===== src/rtl/mem_wb_stage_pkg.sv =====
// Shared definitions for the memory / write-back pipeline stage.
package mem_wb_stage_pkg;

  localparam int unsigned DW_DEFAULT  = 16;
  localparam int unsigned AW_DEFAULT  = 3;
  localparam int unsigned TMO_DEFAULT = 15;

  // MEM_signals_in = {memRead, memWrite, memAddress, memData}
  localparam int unsigned MEM_SIG_W     = 4;
  localparam int unsigned MEM_READ_BIT  = 3;
  localparam int unsigned MEM_WRITE_BIT = 2;
  localparam int unsigned MEM_ADDR_BIT  = 1;
  localparam int unsigned MEM_DATA_BIT  = 0;

  // WB_signals_in = {regWrite, WBsel[1:0]}
  localparam int unsigned WB_SIG_W        = 3;
  localparam int unsigned WB_REGWRITE_BIT = 2;
  localparam int unsigned WB_SEL_HI       = 1;
  localparam int unsigned WB_SEL_LO       = 0;

  typedef enum logic [1:0] {
    WB_SEL_ALU  = 2'b00,
    WB_SEL_MEM  = 2'b01,
    WB_SEL_IMM  = 2'b10,
    WB_SEL_RDST = 2'b11
  } wb_sel_e;

  typedef enum logic [1:0] {
    IDLE     = 2'd0,
    MEM_WAIT = 2'd1,
    WB       = 2'd2
  } state_e;

endpackage


===== src/rtl/mem_wb_stage_if.sv =====
// Execute-side, memory-side and register-file-side signals of the stage.
interface mem_wb_stage_if
  import mem_wb_stage_pkg::*;
#(
  parameter int unsigned DW = DW_DEFAULT,
  parameter int unsigned AW = AW_DEFAULT
);
  logic                 in_valid;
  logic                 stall;
  logic                 flush;
  logic [MEM_SIG_W-1:0] MEM_signals_in;
  logic [WB_SIG_W-1:0]  WB_signals_in;
  logic [DW-1:0]        ALU_Out;
  logic [DW-1:0]        Rdst_in;
  logic [DW-1:0]        Imm_in;
  logic [AW-1:0]        WA_in;
  logic [DW-1:0]        mem_rdata;
  logic                 mem_ack;
  logic                 mem_req;
  logic                 mem_we;
  logic [DW-1:0]        mem_addr;
  logic [DW-1:0]        mem_wdata;
  logic                 regWrite;
  logic [AW-1:0]        WA;
  logic [DW-1:0]        WD;
  logic                 busy;
  logic                 mem_err;

  // Environment side: drives execute inputs and memory responses.
  modport master (
    output in_valid, stall, flush, MEM_signals_in, WB_signals_in,
           ALU_Out, Rdst_in, Imm_in, WA_in, mem_rdata, mem_ack,
    input  mem_req, mem_we, mem_addr, mem_wdata, regWrite, WA, WD, busy, mem_err
  );

  // Stage side.
  modport slave (
    input  in_valid, stall, flush, MEM_signals_in, WB_signals_in,
           ALU_Out, Rdst_in, Imm_in, WA_in, mem_rdata, mem_ack,
    output mem_req, mem_we, mem_addr, mem_wdata, regWrite, WA, WD, busy, mem_err
  );
endinterface


===== src/rtl/mem_wb_stage_wb_select.sv =====
// Combinational write-back data selector.
module wb_select
  import mem_wb_stage_pkg::*;
#(
  parameter int unsigned DW = DW_DEFAULT
) (
  input  wb_sel_e       sel,
  input  logic [DW-1:0] alu,
  input  logic [DW-1:0] rdata,
  input  logic [DW-1:0] imm,
  input  logic [DW-1:0] rdst,
  output logic [DW-1:0] wd_c
);

  // Pick the register-file write data source.
  always_comb begin
    wd_c = alu;
    case (sel)
      WB_SEL_ALU:  wd_c = alu;
      WB_SEL_MEM:  wd_c = rdata;
      WB_SEL_IMM:  wd_c = imm;
      WB_SEL_RDST: wd_c = rdst;
      default:     wd_c = alu;
    endcase
  end

endmodule


===== src/rtl/mem_wb_stage.sv =====
// Memory access and write-back stage with ack timeout.
module mem_wb_stage
  import mem_wb_stage_pkg::*;
#(
  parameter int unsigned DW  = DW_DEFAULT,
  parameter int unsigned AW  = AW_DEFAULT,
  parameter int unsigned TMO = TMO_DEFAULT
) (
  input logic          clk,
  input logic          rst,
  mem_wb_stage_if.slave bus
);

  localparam int unsigned CW = (TMO < 1) ? 1 : $clog2(TMO + 1);

  state_e         state_q, state_d;
  logic [CW-1:0]  cnt_q, cnt_d;
  logic           mem_req_q, mem_req_d;
  logic           mem_we_q, mem_we_d;
  logic [DW-1:0]  mem_addr_q, mem_addr_d;
  logic [DW-1:0]  mem_wdata_q, mem_wdata_d;
  logic           reg_write_q, reg_write_d;
  logic [AW-1:0]  wa_q, wa_d;
  logic [DW-1:0]  wd_q, wd_d;
  logic           busy_q, busy_d;
  logic           mem_err_q, mem_err_d;

  // Operands latched at acceptance, plus the captured read data.
  logic [DW-1:0]  op_alu_q, op_alu_d;
  logic [DW-1:0]  op_imm_q, op_imm_d;
  logic [DW-1:0]  op_rdst_q, op_rdst_d;
  logic [AW-1:0]  op_wa_q, op_wa_d;
  wb_sel_e        op_sel_q, op_sel_d;
  logic           op_rw_q, op_rw_d;
  logic [DW-1:0]  rdata_q, rdata_d;

  logic           accept_c;
  logic           ack_c;
  logic           is_mem_c;
  logic [DW-1:0]  wd_c;

  // Acceptance, ack qualification and next operand values.
  always_comb begin
    accept_c  = bus.in_valid && !bus.stall && !bus.flush && !busy_q && (state_q != MEM_WAIT);
    ack_c     = (state_q == MEM_WAIT) && bus.mem_ack;
    is_mem_c  = bus.MEM_signals_in[MEM_READ_BIT] || bus.MEM_signals_in[MEM_WRITE_BIT];
    op_alu_d  = op_alu_q;
    op_imm_d  = op_imm_q;
    op_rdst_d = op_rdst_q;
    op_wa_d   = op_wa_q;
    op_sel_d  = op_sel_q;
    op_rw_d   = op_rw_q;
    rdata_d   = rdata_q;
    if (accept_c) begin
      op_alu_d  = bus.ALU_Out;
      op_imm_d  = bus.Imm_in;
      op_rdst_d = bus.Rdst_in;
      op_wa_d   = bus.WA_in;
      op_sel_d  = wb_sel_e'(bus.WB_signals_in[WB_SEL_HI:WB_SEL_LO]);
      op_rw_d   = bus.WB_signals_in[WB_REGWRITE_BIT];
    end
    // A write (including read+write) never captures read data.
    if (ack_c && !mem_we_q) begin
      rdata_d = bus.mem_rdata;
    end
  end

  wb_select #(.DW(DW)) u_wb_select (
    .sel   (op_sel_d),
    .alu   (op_alu_d),
    .rdata (rdata_d),
    .imm   (op_imm_d),
    .rdst  (op_rdst_d),
    .wd_c  (wd_c)
  );

  // Next-state and registered-output logic.
  always_comb begin
    state_d     = state_q;
    cnt_d       = cnt_q;
    mem_req_d   = mem_req_q;
    mem_we_d    = mem_we_q;
    mem_addr_d  = mem_addr_q;
    mem_wdata_d = mem_wdata_q;
    reg_write_d = 1'b0;
    wa_d        = wa_q;
    wd_d        = wd_q;
    busy_d      = 1'b0;
    mem_err_d   = mem_err_q;

    case (state_q)
      IDLE, WB: begin
        state_d = IDLE;
        if (accept_c) begin
          if (is_mem_c) begin
            state_d     = MEM_WAIT;
            cnt_d       = '0;
            busy_d      = 1'b1;
            mem_req_d   = 1'b1;
            mem_we_d    = bus.MEM_signals_in[MEM_WRITE_BIT];
            mem_addr_d  = bus.MEM_signals_in[MEM_ADDR_BIT] ? bus.Imm_in : bus.ALU_Out;
            mem_wdata_d = bus.MEM_signals_in[MEM_DATA_BIT] ? bus.ALU_Out : bus.Rdst_in;
          end else begin
            state_d     = WB;
            reg_write_d = op_rw_d;
            wa_d        = op_wa_d;
            wd_d        = wd_c;
          end
        end
      end

      MEM_WAIT: begin
        busy_d = 1'b1;
        if (ack_c) begin
          // Busy stays high through the write-back cycle that follows.
          state_d     = WB;
          mem_req_d   = 1'b0;
          mem_we_d    = 1'b0;
          reg_write_d = op_rw_q;
          wa_d        = op_wa_q;
          wd_d        = wd_c;
        end else if (cnt_q == CW'(TMO - 1)) begin
          state_d   = IDLE;
          busy_d    = 1'b0;
          mem_req_d = 1'b0;
          mem_we_d  = 1'b0;
          mem_err_d = 1'b1;
        end else begin
          cnt_d = cnt_q + CW'(1);
        end
      end

      default: begin
        state_d = IDLE;
      end
    endcase
  end

  // State, output and operand registers with synchronous reset.
  always_ff @(posedge clk) begin
    if (rst) begin
      state_q     <= IDLE;
      cnt_q       <= '0;
      mem_req_q   <= 1'b0;
      mem_we_q    <= 1'b0;
      mem_addr_q  <= '0;
      mem_wdata_q <= '0;
      reg_write_q <= 1'b0;
      wa_q        <= '0;
      wd_q        <= '0;
      busy_q      <= 1'b0;
      mem_err_q   <= 1'b0;
      op_alu_q    <= '0;
      op_imm_q    <= '0;
      op_rdst_q   <= '0;
      op_wa_q     <= '0;
      op_sel_q    <= WB_SEL_ALU;
      op_rw_q     <= 1'b0;
      rdata_q     <= '0;
    end else begin
      state_q     <= state_d;
      cnt_q       <= cnt_d;
      mem_req_q   <= mem_req_d;
      mem_we_q    <= mem_we_d;
      mem_addr_q  <= mem_addr_d;
      mem_wdata_q <= mem_wdata_d;
      reg_write_q <= reg_write_d;
      wa_q        <= wa_d;
      wd_q        <= wd_d;
      busy_q      <= busy_d;
      mem_err_q   <= mem_err_d;
      op_alu_q    <= op_alu_d;
      op_imm_q    <= op_imm_d;
      op_rdst_q   <= op_rdst_d;
      op_wa_q     <= op_wa_d;
      op_sel_q    <= op_sel_d;
      op_rw_q     <= op_rw_d;
      rdata_q     <= rdata_d;
    end
  end

  assign bus.mem_req   = mem_req_q;
  assign bus.mem_we    = mem_we_q;
  assign bus.mem_addr  = mem_addr_q;
  assign bus.mem_wdata = mem_wdata_q;
  assign bus.regWrite  = reg_write_q;
  assign bus.WA        = wa_q;
  assign bus.WD        = wd_q;
  assign bus.busy      = busy_q;
  assign bus.mem_err   = mem_err_q;

endmodule


===== src/flat_wrapper.sv =====
// flat-port wrapper written by rule: the top's interface ports become plain ports
module mem_wb_stage_flat import mem_wb_stage_pkg::*;
#(
  parameter int unsigned DW  = DW_DEFAULT,
  parameter int unsigned AW  = AW_DEFAULT,
  parameter int unsigned TMO = TMO_DEFAULT
)
  (clk, rst, bus_in_valid, bus_stall, bus_flush, bus_MEM_signals_in, bus_WB_signals_in, bus_ALU_Out, bus_Rdst_in, bus_Imm_in, bus_WA_in, bus_mem_rdata, bus_mem_ack, bus_mem_req, bus_mem_we, bus_mem_addr, bus_mem_wdata, bus_regWrite, bus_WA, bus_WD, bus_busy, bus_mem_err);
  mem_wb_stage_if #(.DW(DW), .AW(AW)) bus_i ();
  input logic clk;
  input logic rst;
  input wire logic [$bits(bus_i.in_valid)-1:0] bus_in_valid;
  input wire logic [$bits(bus_i.stall)-1:0] bus_stall;
  input wire logic [$bits(bus_i.flush)-1:0] bus_flush;
  input wire logic [$bits(bus_i.MEM_signals_in)-1:0] bus_MEM_signals_in;
  input wire logic [$bits(bus_i.WB_signals_in)-1:0] bus_WB_signals_in;
  input wire logic [$bits(bus_i.ALU_Out)-1:0] bus_ALU_Out;
  input wire logic [$bits(bus_i.Rdst_in)-1:0] bus_Rdst_in;
  input wire logic [$bits(bus_i.Imm_in)-1:0] bus_Imm_in;
  input wire logic [$bits(bus_i.WA_in)-1:0] bus_WA_in;
  input wire logic [$bits(bus_i.mem_rdata)-1:0] bus_mem_rdata;
  input wire logic [$bits(bus_i.mem_ack)-1:0] bus_mem_ack;
  output wire logic [$bits(bus_i.mem_req)-1:0] bus_mem_req;
  output wire logic [$bits(bus_i.mem_we)-1:0] bus_mem_we;
  output wire logic [$bits(bus_i.mem_addr)-1:0] bus_mem_addr;
  output wire logic [$bits(bus_i.mem_wdata)-1:0] bus_mem_wdata;
  output wire logic [$bits(bus_i.regWrite)-1:0] bus_regWrite;
  output wire logic [$bits(bus_i.WA)-1:0] bus_WA;
  output wire logic [$bits(bus_i.WD)-1:0] bus_WD;
  output wire logic [$bits(bus_i.busy)-1:0] bus_busy;
  output wire logic [$bits(bus_i.mem_err)-1:0] bus_mem_err;
  assign bus_i.in_valid = bus_in_valid;
  assign bus_i.stall = bus_stall;
  assign bus_i.flush = bus_flush;
  assign bus_i.MEM_signals_in = bus_MEM_signals_in;
  assign bus_i.WB_signals_in = bus_WB_signals_in;
  assign bus_i.ALU_Out = bus_ALU_Out;
  assign bus_i.Rdst_in = bus_Rdst_in;
  assign bus_i.Imm_in = bus_Imm_in;
  assign bus_i.WA_in = bus_WA_in;
  assign bus_i.mem_rdata = bus_mem_rdata;
  assign bus_i.mem_ack = bus_mem_ack;
  assign bus_mem_req = bus_i.mem_req;
  assign bus_mem_we = bus_i.mem_we;
  assign bus_mem_addr = bus_i.mem_addr;
  assign bus_mem_wdata = bus_i.mem_wdata;
  assign bus_regWrite = bus_i.regWrite;
  assign bus_WA = bus_i.WA;
  assign bus_WD = bus_i.WD;
  assign bus_busy = bus_i.busy;
  assign bus_mem_err = bus_i.mem_err;
  mem_wb_stage #(.DW(DW), .AW(AW), .TMO(TMO)) u_core (.clk(clk), .rst(rst), .bus(bus_i));
endmodule

===== config.mk =====
export PLATFORM = ihp-sg13g2
export DESIGN_NAME = mem_wb_stage_flat
export DESIGN_NICKNAME = d
export VERILOG_FILES = /design/src/rtl/mem_wb_stage_pkg.sv /design/src/rtl/mem_wb_stage_if.sv /design/src/rtl/mem_wb_stage_wb_select.sv /design/src/rtl/mem_wb_stage.sv /design/src/flat_wrapper.sv
export SDC_FILE = /design/constraint.sdc
export NUM_CORES = 1
export LEC_CHECK = 0
export BUFFER_PORTS_ARGS = -buffer_cell sg13g2_buf_2
export CELL_PAD_IN_SITES_DETAIL_PLACEMENT = 1
export CELL_PAD_IN_SITES_GLOBAL_PLACEMENT = 2
export CORE_ASPECT_RATIO = 0.6
export CORE_MARGIN = 30
export CORE_UTILIZATION = 41
export DETAILED_ROUTE_END_ITERATION = 8
export PLACE_DENSITY_LB_ADDON = 0.1
export REMOVE_ABC_BUFFERS = 1
export SLEW_MARGIN = 20
export SYNTH_ARGS = -nofsm -noshare
export SYNTH_HDL_FRONTEND = slang
export SYNTH_SLANG_ARGS = --single-unit

===== constraint.sdc =====
create_clock -name clk -period 3.15 [get_ports clk]
set_input_delay 0.4725 -clock clk [delete_from_list [all_inputs] [get_ports clk]]
set_output_delay 0.4725 -clock clk [all_outputs]
set_load 0.05 [all_outputs]

==> results of run 1 <==
## Yosys cell counts, types with 4 or more instances
library cell,number
dfrbpq_1,132
nand2_1,107
nor2_1,94
mux2_1,75
nand3_1,66
a21oi_1,58
nor3_1,58
buf_1,34
nand2b_1,32
nor2b_1,21
a221oi_1,18
buf_2,16
buf_8,14
mux2_2,9
o21ai_1,6
buf_4,4
## cell families (layout without fill, tap and decap cells)
group | after synthesis | count (layout) | share of synthesized area (%)
other | 1 | 132 | 0.0559
AND/OR/NAND/NOR | 391 | 391 | 24.8
multiplexers | 84 | 84 | 11.9
flip-flops | 132 | 132 | 49.8
buffers and inverters | 72 | 280 | 6.79
AO/OA/AOI/OAI | 85 | 85 | 6.76
## layout make-up
cell class / count / area, µm² / share of cell area [%]
Clock buffer: 49 / 1500 / 9.13
Clock inverter: 4 / 21.8 / 0.132
Inverter: 2 / 10.9 / 0.0661
Multi-Input combinational cell: 560 / 5640 / 34.2
Sequential cell: 132 / 6470 / 39.2
Tie cell: 132 / 958 / 5.81
Timing Repair Buffer: 225 / 1880 / 11.4
## registers in the layout, summed over array words and instances, names as in the netlist
register	count
u_core.bus.WD	16
u_core.bus.mem_addr	16
u_core.bus.mem_wdata	16
u_core.op_alu_q	16
u_core.op_imm_q	16
u_core.op_rdst_q	16
u_core.rdata_q	16
u_core.cnt_q	4
u_core.bus.WA	3
u_core.op_wa_q	3
u_core.op_sel_q	2
u_core.state_q	2
u_core.bus.busy	1
u_core.bus.mem_err	1
u_core.bus.mem_req	1
u_core.bus.mem_we	1
u_core.bus.regWrite	1
u_core.op_rw_q	1
## report_power, final
part	internal, mW	switching (mW)	total, mW
Combinational	0.135	0.226	0.362
Sequential	2.34	0.0192	2.36
Clock	1.51	0.637	2.14
Total	3.99	0.883	4.87
## worst max-delay path by stage
stage | slack, ps | to | cells past startpoint
detailed placement | 1070 | u_core.op_alu_q[3] | 8
CTS | 1230 | u_core.bus.WD[15] | 7
finish | 1270 | u_core.bus.WD[4] | 7
global placement | 1090 | u_core.bus.WD[7] | 7
global route | 1100 | u_core.bus.WD[3] | 7
floorplan | -160 | u_core.bus.WD[10] | 5
## per-stage QoR
stage	std cells	setup WS (ps)	cell area, µm²	hold slack (ps)	total power [mW]
after floorplan	826	-158	13100	271	2.58
after global placement	1051	1090	15000	286	2.73
after detailed placement	1051	1070	15000	291	2.74
after CTS	1104	1230	16500	268	4.89
after global routing	1104	1100	16500	269	5.01
final	1104	1270	16500	292	4.87
## critical path, cell delays in order (launching register included)
cell	delay [ps]
dfrbpq_1	190
buf_1	170
nand2b_2	150
nor3_1	420
buf_1	360
mux2_1	240
a221oi_1	130
nor3_1	80
## per-layer routing
metal	up-vias	share of wire [%]
Metal1	3260	-
Metal2	2905	56
Metal3	41	44
Metal4	0	0.55
Metal5	-	0
==> impl_results.md, run 1 <==
* Hold depth at 2
* Clock root buffer: buf_8
* Grt Metal3 use at 12.5%
* Placer Congestion at 0.518
* Final Util at 52.8%
* Tapcells at 0
* Initial antenna violation count at 0
* Synth unique cells at 30
* Reg2reg setup slack at 1270 ps
* Final Max Slew Viols at 0
* FP Rows at 36
* Post-Syn Area at 0.0130 mm²
* CTS sink count at 132
* CP max FO at 8
* Max-Cap Viols at 0
* Critical path launch point type: flop
* CTS tree: done
* CTS Hold Bufs at 0
* Number of nets in the final layout at 1,182
* Failing checks: fanout limit
* Hold Path Class: reg -> reg
* Final ANT Viol Nets at 0
* Overall routed net length at 34.4 mm
* GR peak layer: Metal2
* Global-route usage over all layers at 7.87%
* Share of layout cells above drive strength 1 at 18.1%
* Drt drc at 0
* Synth area leaders: dfrbpq_1 (50%), mux2_1 (10%), nand2_1 (6.0%), nor2_1 (5.3%), nand3_1 (4.6%)
* Insertion delay to the later sink of the worst-skew pair at 370 ps
* Metal2 wire length at 19.2 mm
* CP endpoint kind: flop
* Worst slew pin tran at 492 ps
* Commonest non-fill, non-tap cell in the layout: buf_2
* Via density at 5.62
* Hold EP: u_core.bus.mem_err
* Die Ht at 198 µm
* Largest net degree at the start of global routing at 17
* PortBufs at 135
* Vias in the first global route at 6,894
* Mapped Cells at 765
* Setup TNS at 0 ps
* Cell taking the most area after synthesis: dfrbpq_1
* Status: finished with violations
* Layout fillers at 2,101
* Syn avg cell area at 17.0 µm²
* Metal2 Use GR at 19.7%
* Syn. warnings at 1
* TritonRoute pass-1 iters at 6
* Drt wl/cell at 31.2 µm
* Most frequent cells in the layout: buf_2 (138), dfrbpq_1 (132), tiehi (132), nand2_1 (107), nor2_1 (94)
* Core box area at 0.0312 mm²
* Initial Utilization at 41.6%
* Final Hold Viols at 0
* Max Fclk at 533 MHz
* RSZ-0062 raised after global routing: false
* R2r worst-path depth at 7
* Deepest clock path buffer count at 3
* Area growth syn-to-layout at 26.9%
* Detailed-routed wire length on Metal3 at 15.0 mm
* Critical path arrival at 2120 ps
* Grt ovf at 0
* Global routing usage on Metal4 at 0.0750%
* PwrDens at 295 mW/mm²
* # IOs at 136
* Final setup violation count at 0
* Tmin final at 1880 ps
* Seq/Total Area, Yosys at 49.8%
* Launching point of the worst reg2reg path: u_core.state_q[0]
* Global-route wire length before repair at 52.0 mm
* Post-DP HPWL at 27.7 mm
* Num CTS Buffers at 49
* VDD IR max at 4550 µV
* Metal4 wire len at 189 µm
* Worst Hold Launch: u_core.bus.mem_err
* CP required at 3390 ps
* Htree depth at 5
* Initial DRC count at 254
* Relative slew slack at 80.4%
* R2R Path End: u_core.bus.WD[4]
* Critical path class: reg -> reg
* Clock transition at the registers of the reported paths at 30 ps
* Register bit total from synthesis at 132
* Worst Clk Skew at 6.20 ps
* Worst Setup SP: u_core.state_q[0]
* Max-fanout violation count at 1
* Commonest register cell after synthesis: dfrbpq_1
* Die area at 0.0574 mm²
* Leakage at 918 nW
* DR vias at 6,206
* ANT cells at 0
* Post-CTS Setup Bufs at 0
* Die span in x at 290 µm
* Final period util at 59.6%
* Yosys top cell area share at 49.8%
* Post-CTS resize count at 0
No activity file was read; power rests on OpenSTA's default activity.
==> run 2: changes to the inputs <==
--- a/config.mk
+++ b/config.mk
@@ -10,7 +10,7 @@
 export CELL_PAD_IN_SITES_GLOBAL_PLACEMENT = 2
 export CORE_ASPECT_RATIO = 0.6
 export CORE_MARGIN = 30
-export CORE_UTILIZATION = 41
+export CORE_UTILIZATION = 34
 export DETAILED_ROUTE_END_ITERATION = 8
 export PLACE_DENSITY_LB_ADDON = 0.1
 export REMOVE_ABC_BUFFERS = 1
==> constraint.sdc (replaced) <==
create_clock -name clk -period 1.7 [get_ports clk]
set_input_delay 0.255 -clock clk [delete_from_list [all_inputs] [get_ports clk]]
set_output_delay 0.255 -clock clk [all_outputs]
set_load 0.05 [all_outputs]
==> run 2 against run 1 <==
Sequential share of layout area shrank 0.49 points. Critical endpoint is now u_core.bus.WD[3]. Global-route usage is 1.1 points lower. Die area is 15% higher. Via count shrank 1.7%. Critical path type unchanged. Combinational power is 86% higher. Total power rose by 86%. The run still ends with fanout limit unresolved. Clock-buffer cell count is the same. Utilization decreased by 7.9 points. Worst hold slack worse by 220 ps. Clock skew increased by 1.5 ps. Fmax up 25%.
==> impl_results.md, run 2 (synthesis results as in run 1) <==
* Status: finished with violations
* Failing checks: fanout limit
* Worst slew pin tran at 333 ps
* Largest net degree at the start of global routing at 17
* CP required at 1950 ps
* # IOs at 136
* CP cell instances: nor2b_2, or3_2, buf_1, buf_1, nand3_1, a221oi_1, nor3_1
* Worst path most repeated cell: buf_1
* Clock root buffer: buf_8
* Final Max Slew Viols at 0
* PwrDens at 542 mW/mm²
* Clock transition at the registers of the reported paths at 30 ps
* Area growth syn-to-layout at 28.4%
* Leakage at 1280 nW
* Placer Congestion at 0.516
* Critical path class: reg -> reg
* CP max FO at 8
* Max Fclk at 665 MHz
* Tapcells at 0
* Global-route usage over all layers at 6.80%
* PortBufs at 135
* ANT cells at 0
* Worst path max stage delay at 220 ps
* CTS Hold Bufs at 0
* Die Ht at 211 µm
* RSZ-0062 raised after global routing: false
* Commonest non-fill, non-tap cell in the layout: buf_2
* Critical path arrival at 1750 ps
* Die span in x at 312 µm
* DR vias at 6,102
* CTS tree: done
* Global-route wire length before repair at 50.6 mm
* Dpl cell area at 0.0152 mm²
* Initial antenna violation count at 0
* Critical path's slowest cell: dfrbpq_1
* WP buf/inv at 2
* Non-Filler Instances at 1,121
* CP endpoint kind: flop
* Insertion delay to the later sink of the worst-skew pair at 370 ps
* Htree depth at 5
* FP Rows at 39
* Overall routed net length at 34.1 mm
* Max-Cap Viols at 0
* Drt wl/cell at 30.4 µm
* Final period util at 88.5%
* Max-fanout violation count at 1
* Most frequent cells in the layout: buf_2 (152), dfrbpq_1 (132), tiehi (132), nand2_1 (107), nor2_1 (94)
* Tmin final at 1500 ps
* Initial Utilization at 35.0%
* Final instance area at 0.0167 mm²
* PnR worst setup slack at 196 ps
* Die area at 0.0660 mm²
* Core box area at 0.0371 mm²
* Total power at 9.04 mW
* Critical path launch point type: flop
* Num CTS Buffers at 49
* Worst Clk Skew at 7.68 ps
* Share of layout cells above drive strength 1 at 19.5%
* Initial DRC count at 235
* Hold Path Class: in -> reg
* Post-DP HPWL at 27.4 mm
* Drt drc at 0
* Setup WS pre-CTS at 97.9 ps
* VDD IR max at 7060 µV
* Via density at 5.44
* Relative slew slack at 86.7%
* Final ANT Viol Nets at 0
* CTS sink count at 132
* Deepest clock path buffer count at 3
* CP delay by family, top: simple AND/OR/NAND/NOR gates
* Number of nets in the final layout at 1,199
* Grt ovf at 0
* Final setup violation count at 0
* Fin Hold WS at 69.8 ps
* Dpl cells at 1,068
* Vias in the first global route at 6,929
* TritonRoute pass-1 iters at 4
* Final Util at 44.9%
* Final Hold Viols at 0
* Setup TNS at 0 ps
-- run 2: cell types whose count changed in the layout (fill, tap and decap cells not counted), sizes merged --
cell / change
buf: +17
-- run 2: cell type report --
cell class	instances	area (µm²)
Timing Repair Buffer	242	2090
Sequential cell	132	6470
Tie cell	132	958
Multi-Input combinational cell	560	5640
Clock buffer	49	1500
Clock inverter	4	21.8
Inverter	2	10.9
Fill cell	2589	20500
-- run 2: final timing paths --
path	depth (start not counted)	slack [ps]	startpoint	endpoint
hold / removal	3	70	bus_Imm_in[15]	u_core.op_imm_q[15]
setup / recovery	7	200	u_core.state_q[0]	u_core.bus.WD[3]
setup reg to reg	7	200	u_core.state_q[0]	u_core.bus.WD[3]
hold reg to reg	2	290	u_core.bus.mem_err	u_core.bus.mem_err
-- run 2: where the power goes --
part           internal (mW)  total, mW  switching (mW)
Clock                   2.79       3.99            1.19
Combinational          0.263      0.674           0.411
Sequential              4.34       4.38          0.0337
-- run 2: metal layers --
layer   routed length, µm  share of wire [%]  track usage (%)  vias to the layer above
Metal4                 49               0.14                0                        0
Metal1                  -                  -                -                     3312
Metal3              16100                 47             11.9                       11
Metal2              17900                 53             15.6                     2779
Metal5                  0                  0                0                        -
-- run 2: what timing repair did --
item | in CTS | in global routing
endpoints found under the setup margin | 0 | 4
resized for setup | 0 | 1
setup buffers | 0 | 0
hold endpoints to repair | 0 | 0
-- run 2: worst reg2reg max path, stage delays in order (launching register included) --
cell and delay (ps):
dfrbpq_1 220, nor2b_2 210, or3_2 210, buf_1 200, buf_1 210, nand3_1 110, a221oi_1 160, nor3_1 60
